<file path="src/rtl/nttn_sequencer.sv">
// Command-driven sequencer for the NTTN serial interface: streams twiddle or polynomial
// words from a source RAM, pulses load/start, then captures the result burst into a result RAM.
module nttn_sequencer #(
    parameter int DATA_W    = 32,
    parameter int RING_SIZE = 1024,
    parameter int TW_WORDS  = 2082,
    parameter int ADDR_W    = 12,
    parameter int GAP       = 5,
    parameter int TIMEOUT   = 65535
) (
    input  logic              clk,
    input  logic              reset,
    input  logic              cmd_valid,
    output logic              cmd_ready,
    input  logic [1:0]        cmd_op,
    input  logic [ADDR_W-1:0] cmd_base,
    output logic              cmd_done,
    output logic              cmd_err,
    output logic              busy,
    output logic              mem_rd,
    output logic [ADDR_W-1:0] mem_addr,
    input  logic [DATA_W-1:0] mem_rdata,
    output logic              res_we,
    output logic [ADDR_W-1:0] res_addr,
    output logic [DATA_W-1:0] res_wdata,
    output logic              nttn_load_w,
    output logic              nttn_load_data,
    output logic              nttn_start,
    output logic              nttn_start_intt,
    output logic [DATA_W-1:0] nttn_din,
    input  logic              nttn_done,
    input  logic [DATA_W-1:0] nttn_dout
);

    localparam int CMAX0 = (TW_WORDS > RING_SIZE) ? TW_WORDS : RING_SIZE;
    localparam int CMAX1 = (CMAX0 > TIMEOUT) ? CMAX0 : TIMEOUT;
    localparam int CMAX  = (CMAX1 > GAP) ? CMAX1 : GAP;
    localparam int CNT_W = $clog2(CMAX + 1);

    localparam logic [CNT_W-1:0] TW_C   = CNT_W'(TW_WORDS);
    localparam logic [CNT_W-1:0] RING_C = CNT_W'(RING_SIZE);
    localparam logic [CNT_W-1:0] GAP_C  = CNT_W'(GAP);
    localparam logic [CNT_W-1:0] TMO_C  = CNT_W'(TIMEOUT - 1);
    localparam logic [CNT_W-1:0] ONE_C  = CNT_W'(1);

    localparam logic [1:0] OP_TW   = 2'd0;
    localparam logic [1:0] OP_NTT  = 2'd1;
    localparam logic [1:0] OP_INTT = 2'd2;
    localparam logic [1:0] OP_RSV  = 2'd3;

    typedef enum logic [2:0] {
        S_IDLE, S_PULSE, S_STREAM, S_GAP, S_START, S_WAIT, S_CAPTURE, S_FINISH
    } state_t;

    state_t             state_q;
    logic [1:0]         op_q;
    logic [ADDR_W-1:0]  base_q;
    logic               tw_loaded_q;
    logic [CNT_W-1:0]   cnt_q;
    logic               rd_vld_q;
    logic [DATA_W-1:0]  din_hold_q;
    logic [DATA_W-1:0]  din_hold_d;
    logic [CNT_W-1:0]   n_words;

    logic               cmd_ready_q, cmd_done_q, cmd_err_q, busy_q;
    logic               mem_rd_q, res_we_q;
    logic [ADDR_W-1:0]  mem_addr_q, res_addr_q;
    logic               load_w_q, load_data_q, start_q, start_intt_q;

    assign n_words = (op_q == OP_TW) ? TW_C : RING_C;

    // RAM data lands one cycle after the read; pass it straight through that cycle, hold it after.
    assign din_hold_d = rd_vld_q ? mem_rdata : din_hold_q;
    assign nttn_din   = din_hold_d;
    assign res_wdata  = res_we_q ? nttn_dout : '0;

    assign cmd_ready       = cmd_ready_q;
    assign cmd_done        = cmd_done_q;
    assign cmd_err         = cmd_err_q;
    assign busy            = busy_q;
    assign mem_rd          = mem_rd_q;
    assign mem_addr        = mem_addr_q;
    assign res_we          = res_we_q;
    assign res_addr        = res_addr_q;
    assign nttn_load_w     = load_w_q;
    assign nttn_load_data  = load_data_q;
    assign nttn_start      = start_q;
    assign nttn_start_intt = start_intt_q;

    always_ff @(posedge clk or posedge reset) begin
        if (reset) begin
            rd_vld_q   <= 1'b0;
            din_hold_q <= '0;
        end else begin
            rd_vld_q   <= mem_rd_q;
            din_hold_q <= din_hold_d;
        end
    end

    always_ff @(posedge clk or posedge reset) begin
        if (reset) begin
            state_q      <= S_IDLE;
            op_q         <= OP_TW;
            base_q       <= '0;
            tw_loaded_q  <= 1'b0;
            cnt_q        <= '0;
            cmd_ready_q  <= 1'b1;
            cmd_done_q   <= 1'b0;
            cmd_err_q    <= 1'b0;
            busy_q       <= 1'b0;
            mem_rd_q     <= 1'b0;
            mem_addr_q   <= '0;
            res_we_q     <= 1'b0;
            res_addr_q   <= '0;
            load_w_q     <= 1'b0;
            load_data_q  <= 1'b0;
            start_q      <= 1'b0;
            start_intt_q <= 1'b0;
        end else begin
            cmd_done_q   <= 1'b0;
            cmd_err_q    <= 1'b0;
            load_w_q     <= 1'b0;
            load_data_q  <= 1'b0;
            start_q      <= 1'b0;
            start_intt_q <= 1'b0;
            unique case (state_q)
                S_IDLE: begin
                    if (cmd_valid && cmd_ready_q) begin
                        op_q        <= cmd_op;
                        base_q      <= cmd_base;
                        cmd_ready_q <= 1'b0;
                        busy_q      <= 1'b1;
                        if (cmd_op == OP_RSV || (cmd_op != OP_TW && !tw_loaded_q)) begin
                            state_q    <= S_FINISH;
                            cmd_done_q <= 1'b1;
                            cmd_err_q  <= 1'b1;
                        end else begin
                            state_q     <= S_PULSE;
                            load_w_q    <= (cmd_op == OP_TW);
                            load_data_q <= (cmd_op != OP_TW);
                            mem_rd_q    <= 1'b1;
                            mem_addr_q  <= cmd_base;
                            cnt_q       <= ONE_C;
                        end
                    end
                end
                S_PULSE, S_STREAM: begin
                    // cnt_q counts reads issued; the cycle with no read is the last word on din.
                    if (state_q == S_STREAM && !mem_rd_q) begin
                        state_q <= S_GAP;
                        cnt_q   <= ONE_C;
                    end else begin
                        state_q <= S_STREAM;
                        if (cnt_q < n_words) begin
                            mem_rd_q   <= 1'b1;
                            mem_addr_q <= mem_addr_q + ADDR_W'(1);
                            cnt_q      <= cnt_q + ONE_C;
                        end else begin
                            mem_rd_q <= 1'b0;
                        end
                    end
                end
                S_GAP: begin
                    if (cnt_q >= GAP_C) begin
                        if (op_q == OP_TW) begin
                            state_q    <= S_FINISH;
                            cmd_done_q <= 1'b1;
                        end else begin
                            state_q      <= S_START;
                            start_q      <= (op_q == OP_NTT);
                            start_intt_q <= (op_q == OP_INTT);
                        end
                    end else begin
                        cnt_q <= cnt_q + ONE_C;
                    end
                end
                S_START: begin
                    state_q <= S_WAIT;
                    cnt_q   <= ONE_C;
                end
                S_WAIT: begin
                    if (nttn_done) begin
                        state_q    <= S_CAPTURE;
                        res_we_q   <= 1'b1;
                        res_addr_q <= base_q;
                        cnt_q      <= ONE_C;
                    end else if (cnt_q >= TMO_C) begin
                        state_q    <= S_FINISH;
                        cmd_done_q <= 1'b1;
                        cmd_err_q  <= 1'b1;
                    end else begin
                        cnt_q <= cnt_q + ONE_C;
                    end
                end
                S_CAPTURE: begin
                    if (cnt_q >= RING_C) begin
                        res_we_q   <= 1'b0;
                        state_q    <= S_FINISH;
                        cmd_done_q <= 1'b1;
                    end else begin
                        res_addr_q <= res_addr_q + ADDR_W'(1);
                        cnt_q      <= cnt_q + ONE_C;
                    end
                end
                S_FINISH: begin
                    state_q     <= S_IDLE;
                    cmd_ready_q <= 1'b1;
                    busy_q      <= 1'b0;
                    if (op_q == OP_TW) tw_loaded_q <= 1'b1;
                end
                default: state_q <= S_IDLE;
            endcase
        end
    end

endmodule

</file>
<file path="config.mk">
export PLATFORM = ihp-sg13g2
export DESIGN_NAME = nttn_sequencer
export DESIGN_NICKNAME = d
export VERILOG_FILES = /design/src/rtl/nttn_sequencer.sv
export SDC_FILE = /design/constraint.sdc
export NUM_CORES = 1
export LEC_CHECK = 0
export CAP_MARGIN = 20
export CELL_PAD_IN_SITES_DETAIL_PLACEMENT = 1
export CELL_PAD_IN_SITES_GLOBAL_PLACEMENT = 1
export CORE_MARGIN = 20
export CORE_UTILIZATION = 30
export DETAILED_ROUTE_END_ITERATION = 8
export DONT_BUFFER_PORTS = 1
export PLACE_DENSITY = 0.52
export SLEW_MARGIN = 20
export SYNTH_ARGS = -nofsm -noshare
export SYNTH_HDL_FRONTEND = slang
export SYNTH_SLANG_ARGS = --single-unit
</file>
<file path="constraint.sdc">
create_clock -name clk -period 2.5 [get_ports clk]
set_input_delay 0.125 -clock clk [delete_from_list [all_inputs] [get_ports clk]]
set_output_delay 0.125 -clock clk [all_outputs]
set_load 0.01 [all_outputs]
</file>
* Word-level counts from Yosys, hierarchy flattened
Cells that the tools add are included.
Operators by class: multiply operators 0, equal/unequal tests 22, shift-type cells 0, add/subtract/negate cells 3, div/mod/pow operators 0, $lt $le $gt $ge 4, mux-type cells 62, reductions and logical operators 24, bitwise gates (word level) 0
Operators by type and width (count):
- $mux 16 | 8
- $pmux 16 s6 | 1
- $mux 12 | 7
- $mux 32 | 2
- $pmux 12 s2 | 2
- $mux 1 | 28
- $add 12x1->12 const B | 2
- $pmux 3 s7 | 1
- $mux 3 | 6
- $ne 2x2->1 const B | 9
- $add 16x1->16 const B | 1
- $ge 16x11->1 const B | 1
- $ge 16x16->1 const B | 1
- $ge 16x3->1 const B | 1
- $lt 16x12->1 | 1
- $eq 3x3->1 const B | 4
- $pmux 1 s2 | 5
- $ne 3x3->1 const B | 3
- $reduce_and 4->1 | 2
- $reduce_bool 2->1 | 4
- $reduce_and 7->1 | 1
- $eq 3x2->1 const B | 2
- $reduce_and 2->1 | 3
- $reduce_and 3->1 | 2
- 13 further kinds | 18
Storage, ports and cells: latch bits 0, bits in read-only memories 0, bits in registers 101, output and inout bits 98, input port bits 82, memories kept 0, word-level logic and storage cells 134, bits in writable memories 0

* Logic depth before layout (Yosys ltp)
Gate-level depths: netlist of the first run.
depth in word-level cells 6, gate-level depth with buffers 10, gate-level depth less buffers 6

* Worst setup path before layout of the first run
OpenSTA, ideal clock, no wires.
path kind reg2reg, from reg cnt_q[13], to reg cnt_q[11], path buffers 3, cell stages (with the launch flop) 10, arrival 1.373 ns, setup time 0.122 ns, path slack 1.005 ns, data required time 2.378 ns, clock period less this slack 1.495 ns, path through dfrbpq_1 buf_8 nor4_2 nand3_1 o21ai_1 buf_4 nand2_2 buf_8 nor4_2 mux2_1
Between the ends: cells in the longest elaborated chain, start to end 3, elaborated cells on any way between the ends 9, classes of those cells order compare (4); eq/ne (4); reduce/logical (1)
Ends and longest elaborated chain:
- start: declaration | line 59 | logic [CNT_W-1:0] cnt_q;
- start signal: assignment | line 157 | cnt_q <= cnt_q + ONE_C;
- start signal: assignment | line 174 | cnt_q <= cnt_q + ONE_C;
- start signal: assignment | line 192 | cnt_q <= cnt_q + ONE_C;
- $lt 16x12->1 (tied with other cells) | line 154 | if (cnt_q < n_words) begin
- $ne 3x3->1 (no source line) / $ne 2x2->1 (equally long branches)
- $reduce_and 7->1 (no source line) (*)
Every way passes the cells marked *; elsewhere a longest branch is shown, timed or not. A chain may end at the register's enable or synchronous reset.

* Worst setup path in the final report of the first run
from reg cnt_q[12], to reg cnt_q[4]
Same word-level chain as after synthesis.

==> impl_metrics.tcl, run 1 <==
set metrics [dict create \
    power.density_nw_per_um2 600.8 \
    synth_warnings 1 \
    areaGrowthSynthToFinish_pct 13.43 \
    cts_setup_buffers 0 \
    grt_pass1_wl_um 38420 \
    grt_usage 0.06836 \
    fmax_mhz 492.1 \
    netlist_area_sq_um 9997 \
    whs_ps 20.06 \
    drc_errors 0 \
    drive_gt1_frac 0.03759 \
    ys_seq_elements 101 \
    nets 738 \
    worst_slew_pin_slew_ps 355.5 \
    tap_cells 0 \
    syn_inst 595 \
    wl_metal2_um 14700 \
    maxCapViolCount 0 \
    path_clk_slew_ps 30 \
    ys_types 32 \
    mostFrequentLayoutCells "101 x dfrbpq_1, 59 x a21oi_1, 52 x o21ai_1, 52 x mux2_1, 52 x buf_1" \
    worst_slew_margin_rel 0.8582 \
    syn-num-nets 677 \
    num_rows 47 \
    ir_drop_v 0.004205 \
    outcome "complete, but fails checks" \
    hold_viol_final 0 \
    start_util 0.3093 \
    hp-class "input pin to register" \
    grt_max_degree 17 \
    slew_viol_final 0 \
    crit_type "register to register" \
    worst_ep_arrival_time_ps 2210 \
    tns_ps 0 \
    clock_path_buffers 2 \
    cts.hold.buffers_added 36 \
    die_w_um 222.6 \
    cts_resized 0 \
    globalplace.congestion 0.4696 \
    cts_tree "done" \
    vias_per_cell 7.092 \
    finalCritPeriodShare 0.8128 \
    die-area_sq_um 49530 \
    cp.required_ps 2680 \
    avgSynthCellArea_sq_um 16.80 \
    die_y_um 222.6 \
    p_leak_nw 1322 \
    total_power_w 0.006813 \
    cts_sinks 101 \
    filler_cell_count 2261 \
    final_cell_count_no_fill 665 \
    routed_wl_um 26000 \
    clock_skew_ps 5.299 \
    htreeDepth 4 \
    num_antenna_cells 0 \
    startpoint_type "register" \
    drv_fanout 1 \
    violations "max-fanout violations" \
    final_common_cell "dfrbpq_1" \
    vias 4716 \
    path_max_fanout 7 \
    grt_pass1_vias 5023 \
    setup_viol 0 \
    hpwl_um 20240 \
    core_area_sq_um 32320 \
    dp_cells 600 \
    period_needed_ps 2032 \
    wl_per_cell_um 39.10 \
    dr.pass1.iters 4 \
    cts_buffers 17 \
    drtIter0Drc 206 \
    synthFlopType "dfrbpq_1" \
    grt-ovfl-total 0 \
    antenna_found_initial 1 \
    io_pins 180 \
    metal3WireLength_um 10870 \
    rsz0062_at_grt "false" \
    wl_metal4_um 426 \
    yosysSeqAreaShare 0.4949 \
    postRouteAntennaNets 0 \
    clk_latency_ps 300 \
    port-buffer-count 0 \
    crit_path_end_kind "register" \
    root_buffer "buf_8" \
]
[cells in the mapped netlist (all sizes together) (15+ instances only)]
cell type | number | area share
inv | 24 | 0.013
a21oi | 59 | 0.054
nand3 | 24 | 0.022
and2 | 41 | 0.037
o21ai | 52 | 0.047
nor3 | 26 | 0.025
nor2 | 41 | 0.030
buf | 49 | 0.047
dfrbpq | 101 | 0.49
a221oi | 15 | 0.022
mux2 | 52 | 0.094
nand2 | 35 | 0.026
[cell families (layout without fill, tap and decap cells)]
logic type / count (synthesis) / after routing / synth area share
and+or+nand+nor: 225 / 225 / 0.2065
muxes: 52 / 52 / 0.09438
xor gates and xnor gates: 1 / 1 / 0.001452
AOI/OAI and AO/OA: 143 / 143 / 0.1430
DFF: 101 / 101 / 0.4949
buffers and inverters: 73 / 143 / 0.05971
[registers in the layout, summed over array words and instances, names as in the netlist, 2 cells and up]
name        flops
base_q         12
cnt_q          16
din_hold_q     32
mem_addr       12
op_q            2
res_addr       12
state_q         3
[per-stage QoR]
stage                       util  setup WS (ps)  instance area, sq um
after floorplan                -          428.7                  9997
after global placement    0.3071          500.2                  9927
after detailed placement  0.3071          483.6                  9927
after CTS                 0.3504          448.8                 11320
after global routing      0.3509          321.6                 11340
final                     0.3509          468.1                 11340
[power breakdown]
group | switching [W] | internal (W)
logic | 0.00114 | 0.000746
registers | 0.000395 | 0.00306
clock network | 0.000504 | 0.000971
[critical path: stages (launching register included)]
cell and delay (ps):
dfrbpq_1 230, nor4_2 310, nand3_1 310, o21ai_1 250, nand2_2 220, buf_1 190, nor3_1 200, mux2_1 200
[layer usage]
metal,up-vias,share of wire,global-route usage
Metal1,2330,-,-
Metal5,-,0,0
Metal3,48,0.42,0.1037
Metal2,2338,0.57,0.1751
Metal4,0,0.016,0.002599
[worst paths after layout]
check,endpoint,startpoint,cells past startpoint,slack [ps]
worst max-delay path,cnt_q[4]$_DFFE_PP0P_,cnt_q[12]$_DFFE_PP0P_,7,470
worst min-delay path,din_hold_q[8]$_DFF_PP0_,mem_rdata[8],1,20
worst max register to register,cnt_q[4]$_DFFE_PP0P_,cnt_q[12]$_DFFE_PP0P_,7,470
worst min register to register,base_q[0]$_DFFE_PP0P_,base_q[0]$_DFFE_PP0P_,2,300
max in group asynchronous,res_addr[6]$_DFFE_PP0P_,reset,4,1610
min in group asynchronous,cnt_q[0]$_DFFE_PP0P_,reset,1,80
[layout make-up]
cell class / count / area, sq um / share of cell area
clock buffers: 17 / 749.3 / 0.06608
flip-flops and latches: 101 / 4948 / 0.4363
multi-input cells: 421 / 4453 / 0.3926
inverters: 24 / 130.6 / 0.01152
repair buffers: 91 / 999.7 / 0.08816
clock inverters: 11 / 59.88 / 0.005280
Note: power is estimated with default switching activity, not from simulation.
==> run 2, diff against run 1 <==
--- a/config.mk
+++ b/config.mk
@@ -12,7 +12,7 @@
 export CORE_UTILIZATION = 30
 export DETAILED_ROUTE_END_ITERATION = 8
 export DONT_BUFFER_PORTS = 1
-export PLACE_DENSITY = 0.52
+export PLACE_DENSITY = 0.54
 export SLEW_MARGIN = 20
 export SYNTH_ARGS = -nofsm -noshare
 export SYNTH_HDL_FRONTEND = slang
==> constraint.sdc (replaced) <==
create_clock -name clk -period 1.8 [get_ports clk]
set_input_delay 0.09 -clock clk [delete_from_list [all_inputs] [get_ports clk]]
set_output_delay 0.09 -clock clk [all_outputs]
set_load 0.01 [all_outputs]
==> run 2 against run 1 <==
The run still ends with max-fanout violations unresolved; clock skew down 1.7 ps; total power up 41%; hold slack better by 11 ps; sequential power up 39%; routed wire length up 1.8%; cell count up 5.1%; combinational power up 47%.
==> impl_metrics.tcl, run 2 (same netlist as run 1, synthesis figures left out) <==
set metrics [dict create \
    tns_ps 0 \
    violations "max-fanout violations" \
    largest_register_ff_count 32 \
    max_flop_register "din_hold_q" \
    worst_ep_arrival_time_ps 1830 \
    mostFrequentLayoutCells "101 x dfrbpq_1, 70 x buf_1, 59 x a21oi_1" \
    vias 4867 \
    cts_sinks 101 \
    outcome "complete, but fails checks" \
    grt_pass1_vias 5153 \
    dr.pass1.iters 4 \
    grt_pass1_wl_um 39870 \
    grt_max_degree 17 \
    fmax_mhz 607.5 \
    p_sw_w 0.002879 \
    postRouteAntennaNets 0 \
    power.density_nw_per_um2 818.1 \
    io_pins 180 \
    p_leak_nw 1301 \
    globalplace.congestion 0.4708 \
    p_clk_frac 0.213 \
    num_rows 47 \
    start_util 0.3093 \
    period_needed_ps 1646 \
    path_clk_slew_ps 30 \
    hp-class "input pin to async pin" \
    root_buffer "buf_8" \
    clock_skew_ps 3.549 \
    die_y_um 222.6 \
    crit_path_end_kind "register" \
    ir_drop_v 0.01138 \
    clk_latency_ps 300 \
    largestRegisters "din_hold_q x32, cnt_q x16" \
    die-area_sq_um 49530 \
    finalCritPeriodShare 0.9145 \
    path_max_fanout 8 \
    worst_slew_pin_slew_ps 350.6 \
    tap_cells 0 \
    power_frac_seq 0.500 \
    num_antenna_cells 0 \
    rsz0062_at_grt "false" \
    worst_slew_margin_rel 0.8602 \
    pwr-share-comb 0.287 \
    antenna_found_initial 1 \
    crit_type "register to register" \
    reg2reg_to "nttn_load_w$_DFF_PP0_" \
    areaGrowthSynthToFinish_pct 17.35 \
    die_w_um 222.6 \
    startpoint_type "register" \
    cts_tree "done" \
    grt-ovfl-total 0 \
    grt_usage 0.07138 \
    nets 772 \
    total_power_w 0.009598 \
    regToRegSetupSlack_ps 150 \
    drive_gt1_frac 0.04435 \
    drv_fanout 1 \
    maxCapViolCount 0 \
    cp.required_ps 1980 \
    core_area_sq_um 32320 \
    clock_path_buffers 2 \
    r2r-start "state_q[0]$_DFFE_PP0P_" \
    routed_wl_um 26470 \
    wl_per_cell_um 37.87 \
    hpwl_um 20530 \
    hold_viol_final 0 \
    drc_errors 0 \
    cts_setup_buffers 0 \
    final_common_cell "dfrbpq_1" \
    slew_viol_final 0 \
    htreeDepth 4 \
    vias_per_cell 6.963 \
    p_int_w 0.006718 \
    ff2ff_path_depth 7 \
    cts_buffers 17 \
    setup_viol 0 \
    drtIter0Drc 182 \
    port-buffer-count 0 \
    sw_frac_of_total 0.2999 \
]
[run 2: metrics by stage]
stage | instances | area (sq um) | hold slack (ps) | setup slack (ps) | util
6_report | 699 | 11730 | 30.97 | 153.9 | 0.3630
5_1_grt | 699 | 11730 | 20.16 | 9.473 | 0.3630
4_1_cts | 699 | 11720 | 15.25 | 30.75 | 0.3625
3_5_place_dp | 621 | 10090 | 162.8 | 135.7 | 0.3122
3_3_place_gp | 621 | 10090 | 162.4 | 186.9 | 0.3122
2_1_floorplan | 595 | 9999 | 147.9 | 304.8 | -
[run 2: worst max path at each step]
| stage | start | endpoint |
|---|---|---|
| floorplan | cnt_q[13]$_DFFE_PP0P_ | cnt_q[11]$_DFFE_PP0P_ |
| global placement | cnt_q[4]$_DFFE_PP0P_ | cnt_q[9]$_DFFE_PP0P_ |
| detailed placement | cnt_q[4]$_DFFE_PP0P_ | cnt_q[14]$_DFFE_PP0P_ |
| CTS | state_q[0]$_DFFE_PP0P_ | nttn_load_w$_DFF_PP0_ |
| global route | cnt_q[8]$_DFFE_PP0P_ | cnt_q[14]$_DFFE_PP0P_ |
| finish | state_q[0]$_DFFE_PP0P_ | nttn_load_w$_DFF_PP0_ |
[run 2: cell type report]
class,instances,area [sq um]
Fill cell,2245,20590
Sequential cell,101,4948
Multi-Input combinational cell,421,4467
Timing Repair Buffer,125,1375
Clock buffer,17,749.3
Inverter,24,132.5
Clock inverter,11,59.88
[run 2: timing repair]
item / CTS / global route
endpoints found under the hold margin: 59 / 0
gates resized for setup: 0 / 3
endpoints found under the setup margin: 0 / 11
hold buffers: 50 / 0
[run 2: power by group through the flow]
stage	Sequential [W]	Clock, W	Combinational (W)
final	0.00480	0.00205	0.00276
after global routing	0.00489	0.00218	0.00307
after CTS	0.00481	0.00210	0.00277
after detailed placement	0.00484	0	0.00267
after global placement	0.00482	0	0.00262
after floorplan	0.00458	0	0.00214
[run 2: routing by layer]
layer   GRT usage  routed length, um  up-vias
Metal5          0                  0        -
Metal4          0                369        0
Metal3     0.1021              10390       55
Metal2     0.1934              15710     2429
Metal1          -                  -     2383
[run 2: worst max-delay path, stage by stage, from the launching register on]
cell and delay [ps]:
dfrbpq_1 250, buf_1 160, buf_1 150, nor3_1 180, nand2_2 160, buf_2 160, nor3_1 90, dlygate4sd3_1 380
==> run 3, diff against run 2 <==
--- a/config.mk
+++ b/config.mk
@@ -9,10 +9,10 @@
 export CELL_PAD_IN_SITES_DETAIL_PLACEMENT = 1
 export CELL_PAD_IN_SITES_GLOBAL_PLACEMENT = 1
 export CORE_MARGIN = 20
-export CORE_UTILIZATION = 30
+export CORE_UTILIZATION = 25
 export DETAILED_ROUTE_END_ITERATION = 8
 export DONT_BUFFER_PORTS = 1
-export PLACE_DENSITY = 0.54
+export PLACE_DENSITY = 0.46
 export SLEW_MARGIN = 20
 export SYNTH_ARGS = -nofsm -noshare
 export SYNTH_HDL_FRONTEND = slang
==> run 3 against run 2 <==
Largest cell class unchanged; flip-flop and latch count unchanged; total power increased by 0.26%; the flow still finishes with violations (max-fanout violations); first-iteration DRC count up 2.2%; combinational power hardly changed; clock power barely moved; design area grew 0.60%; largest power group unchanged; hold slack better by 13 ps; via count down 3.2%; sequential power about the same.
==> impl_metrics.tcl, run 3 (same netlist as run 1, synthesis figures left out) <==
set metrics [dict create \
    outcome "complete, but fails checks" \
    violations "max-fanout violations" \
    postRouteAntennaNets 0 \
    root_buffer "buf_8" \
    io_pins 180 \
    seq_area_sq_um 4948 \
    die-area_sq_um 57590 \
    worst_slew_margin_rel 0.8568 \
    drive_gt1_frac 0.04545 \
    path_max_fanout 8 \
    cts_buffers 17 \
    htreeDepth 4 \
    tap_cells 0 \
    cp.required_ps 1980 \
    cts_tree "done" \
    globalplace.congestion 0.5090 \
    worst_ep_arrival_time_ps 1830 \
    clk_latency_ps 300 \
    areaGrowthSynthToFinish_pct 18.06 \
    power.density_nw_per_um2 815.4 \
    dp_cells 624 \
    nets 777 \
    vias 4712 \
    drtIter0Drc 186 \
    pre_cts_slack_ps 84.08 \
    largestRegisters "din_hold_q x32, cnt_q x16" \
    finalCritPeriodShare 0.9142 \
    slew_viol_final 0 \
    ir_drop_v 0.01643 \
    cts_sinks 101 \
    vias_per_cell 6.693 \
    fin_ws_ps 154.5 \
    startpoint_type "register" \
    fmax_mhz 607.7 \
    path_clk_slew_ps 30 \
    max_flop_register "din_hold_q" \
    grt_pass1_wl_um 39810 \
    hold_viol_final 0 \
    grt_usage 0.06116 \
    num_antenna_cells 0 \
    start_util 0.2547 \
    hpwl_um 21050 \
    mostFrequentLayoutCells "101 x dfrbpq_1, 73 x buf_1, 59 x a21oi_1" \
    filler_cell_count 2780 \
    dr.pass1.iters 5 \
    period_needed_ps 1646 \
    core_area_sq_um 39250 \
    clock_path_buffers 2 \
    clock_skew_ps 5.713 \
    p_leak_nw 1731 \
    port-buffer-count 0 \
    num_rows 52 \
    maxCapViolCount 0 \
    drv_fanout 1 \
    grt_pass1_vias 5016 \
    antenna_found_initial 0 \
    routed_wl_um 26910 \
    worst_slew_pin_slew_ps 359.2 \
    wl_per_cell_um 38.22 \
    final_common_cell "dfrbpq_1" \
    whs_ps 43.77 \
    multi_input_area_sq_um 4463 \
    crit_path_end_kind "register" \
    final_cell_count_no_fill 704 \
    grt_max_degree 17 \
    drc_errors 0 \
    largest_register_ff_count 32 \
    hp-class "input pin to register" \
    crit_type "register to register" \
    setup_viol 0 \
    die_y_um 240.0 \
    grt-ovfl-total 0 \
    die_w_um 240.0 \
]
## run 3: changes by cell type in the layout (fill, tap and decap cells not counted)
cell     before  now
buf_1        70   73
buf_8         1    3
buf_2         4    3
buf_4         1    2
nand2_1      33   34
nand2_2       2    1
## run 3: timing repair
action,in CTS,in global routing
hold buffers,50,0
endpoints found under the setup margin,0,11
setup buffers,0,2
hold endpoints to repair,62,0
gates resized for setup,0,1
## run 3: final timing paths
check,start,cells after the start,endpoint,slack [ps]
setup / recovery,cnt_q[8]$_DFFE_PP0P_,7,cnt_q[11]$_DFFE_PP0P_,150
setup reg to reg,cnt_q[8]$_DFFE_PP0P_,7,cnt_q[11]$_DFFE_PP0P_,150
min in group asynchronous,reset,2,din_hold_q[1]$_DFF_PP0_,370
hold reg to reg,res_we$_DFFE_PP0P_,2,res_we$_DFFE_PP0P_,320
max in group asynchronous,reset,5,res_addr[8]$_DFFE_PP0P_,870
hold / removal,cmd_base[0],3,mem_addr[0]$_DFFE_PP0P_,40
## run 3: per-layer routing
layer | track usage | vias to the layer above | wire, um | part of all wire
Metal5 | 0 | - | 0 | 0
Metal4 | 0.0003769 | 0 | 281 | 0.010
Metal3 | 0.09000 | 34 | 10910 | 0.41
Metal2 | 0.1623 | 2277 | 15720 | 0.58
Metal1 | - | 2401 | - | -
## run 3: worst max-delay path, cell delays in order (launching register included)
cell	delay [ps]
dfrbpq_1	210
nor4_1	250
nand3_1	160
o21ai_1	240
nand2_2	200
buf_1	140
nor4_2	130
mux2_1	180
## run 3: layout make-up
| type | instances | share of cell area |
|---|---|---|
| flip-flops and latches | 101 | 0.4192 |
| repair buffers | 130 | 0.1228 |
| multi-input cells | 421 | 0.3782 |
| clock inverters | 11 | 0.005073 |
| inverters | 24 | 0.01122 |
| clock buffers | 17 | 0.06349 |
## run 3: through the flow
stage / total power (W) / setup TNS, ps / util / area, sq um
after global placement: 0.007516 / 0 / 0.2586 / 10150
after floorplan: 0.006714 / 0 / - / 9999
after CTS: 0.009736 / 0 / 0.3001 / 11780
after detailed placement: 0.007549 / 0 / 0.2586 / 10150
final: 0.009624 / 0 / 0.3007 / 11800
after global routing: 0.01020 / -1.242 / 0.3007 / 11800
## run 3: power breakdown
| part | internal (W) | switching [W] |
|---|---|---|
| clock | 0.00135 | 0.000713 |
| sequential | 0.00425 | 0.000538 |
| combinational | 0.00114 | 0.00164 |
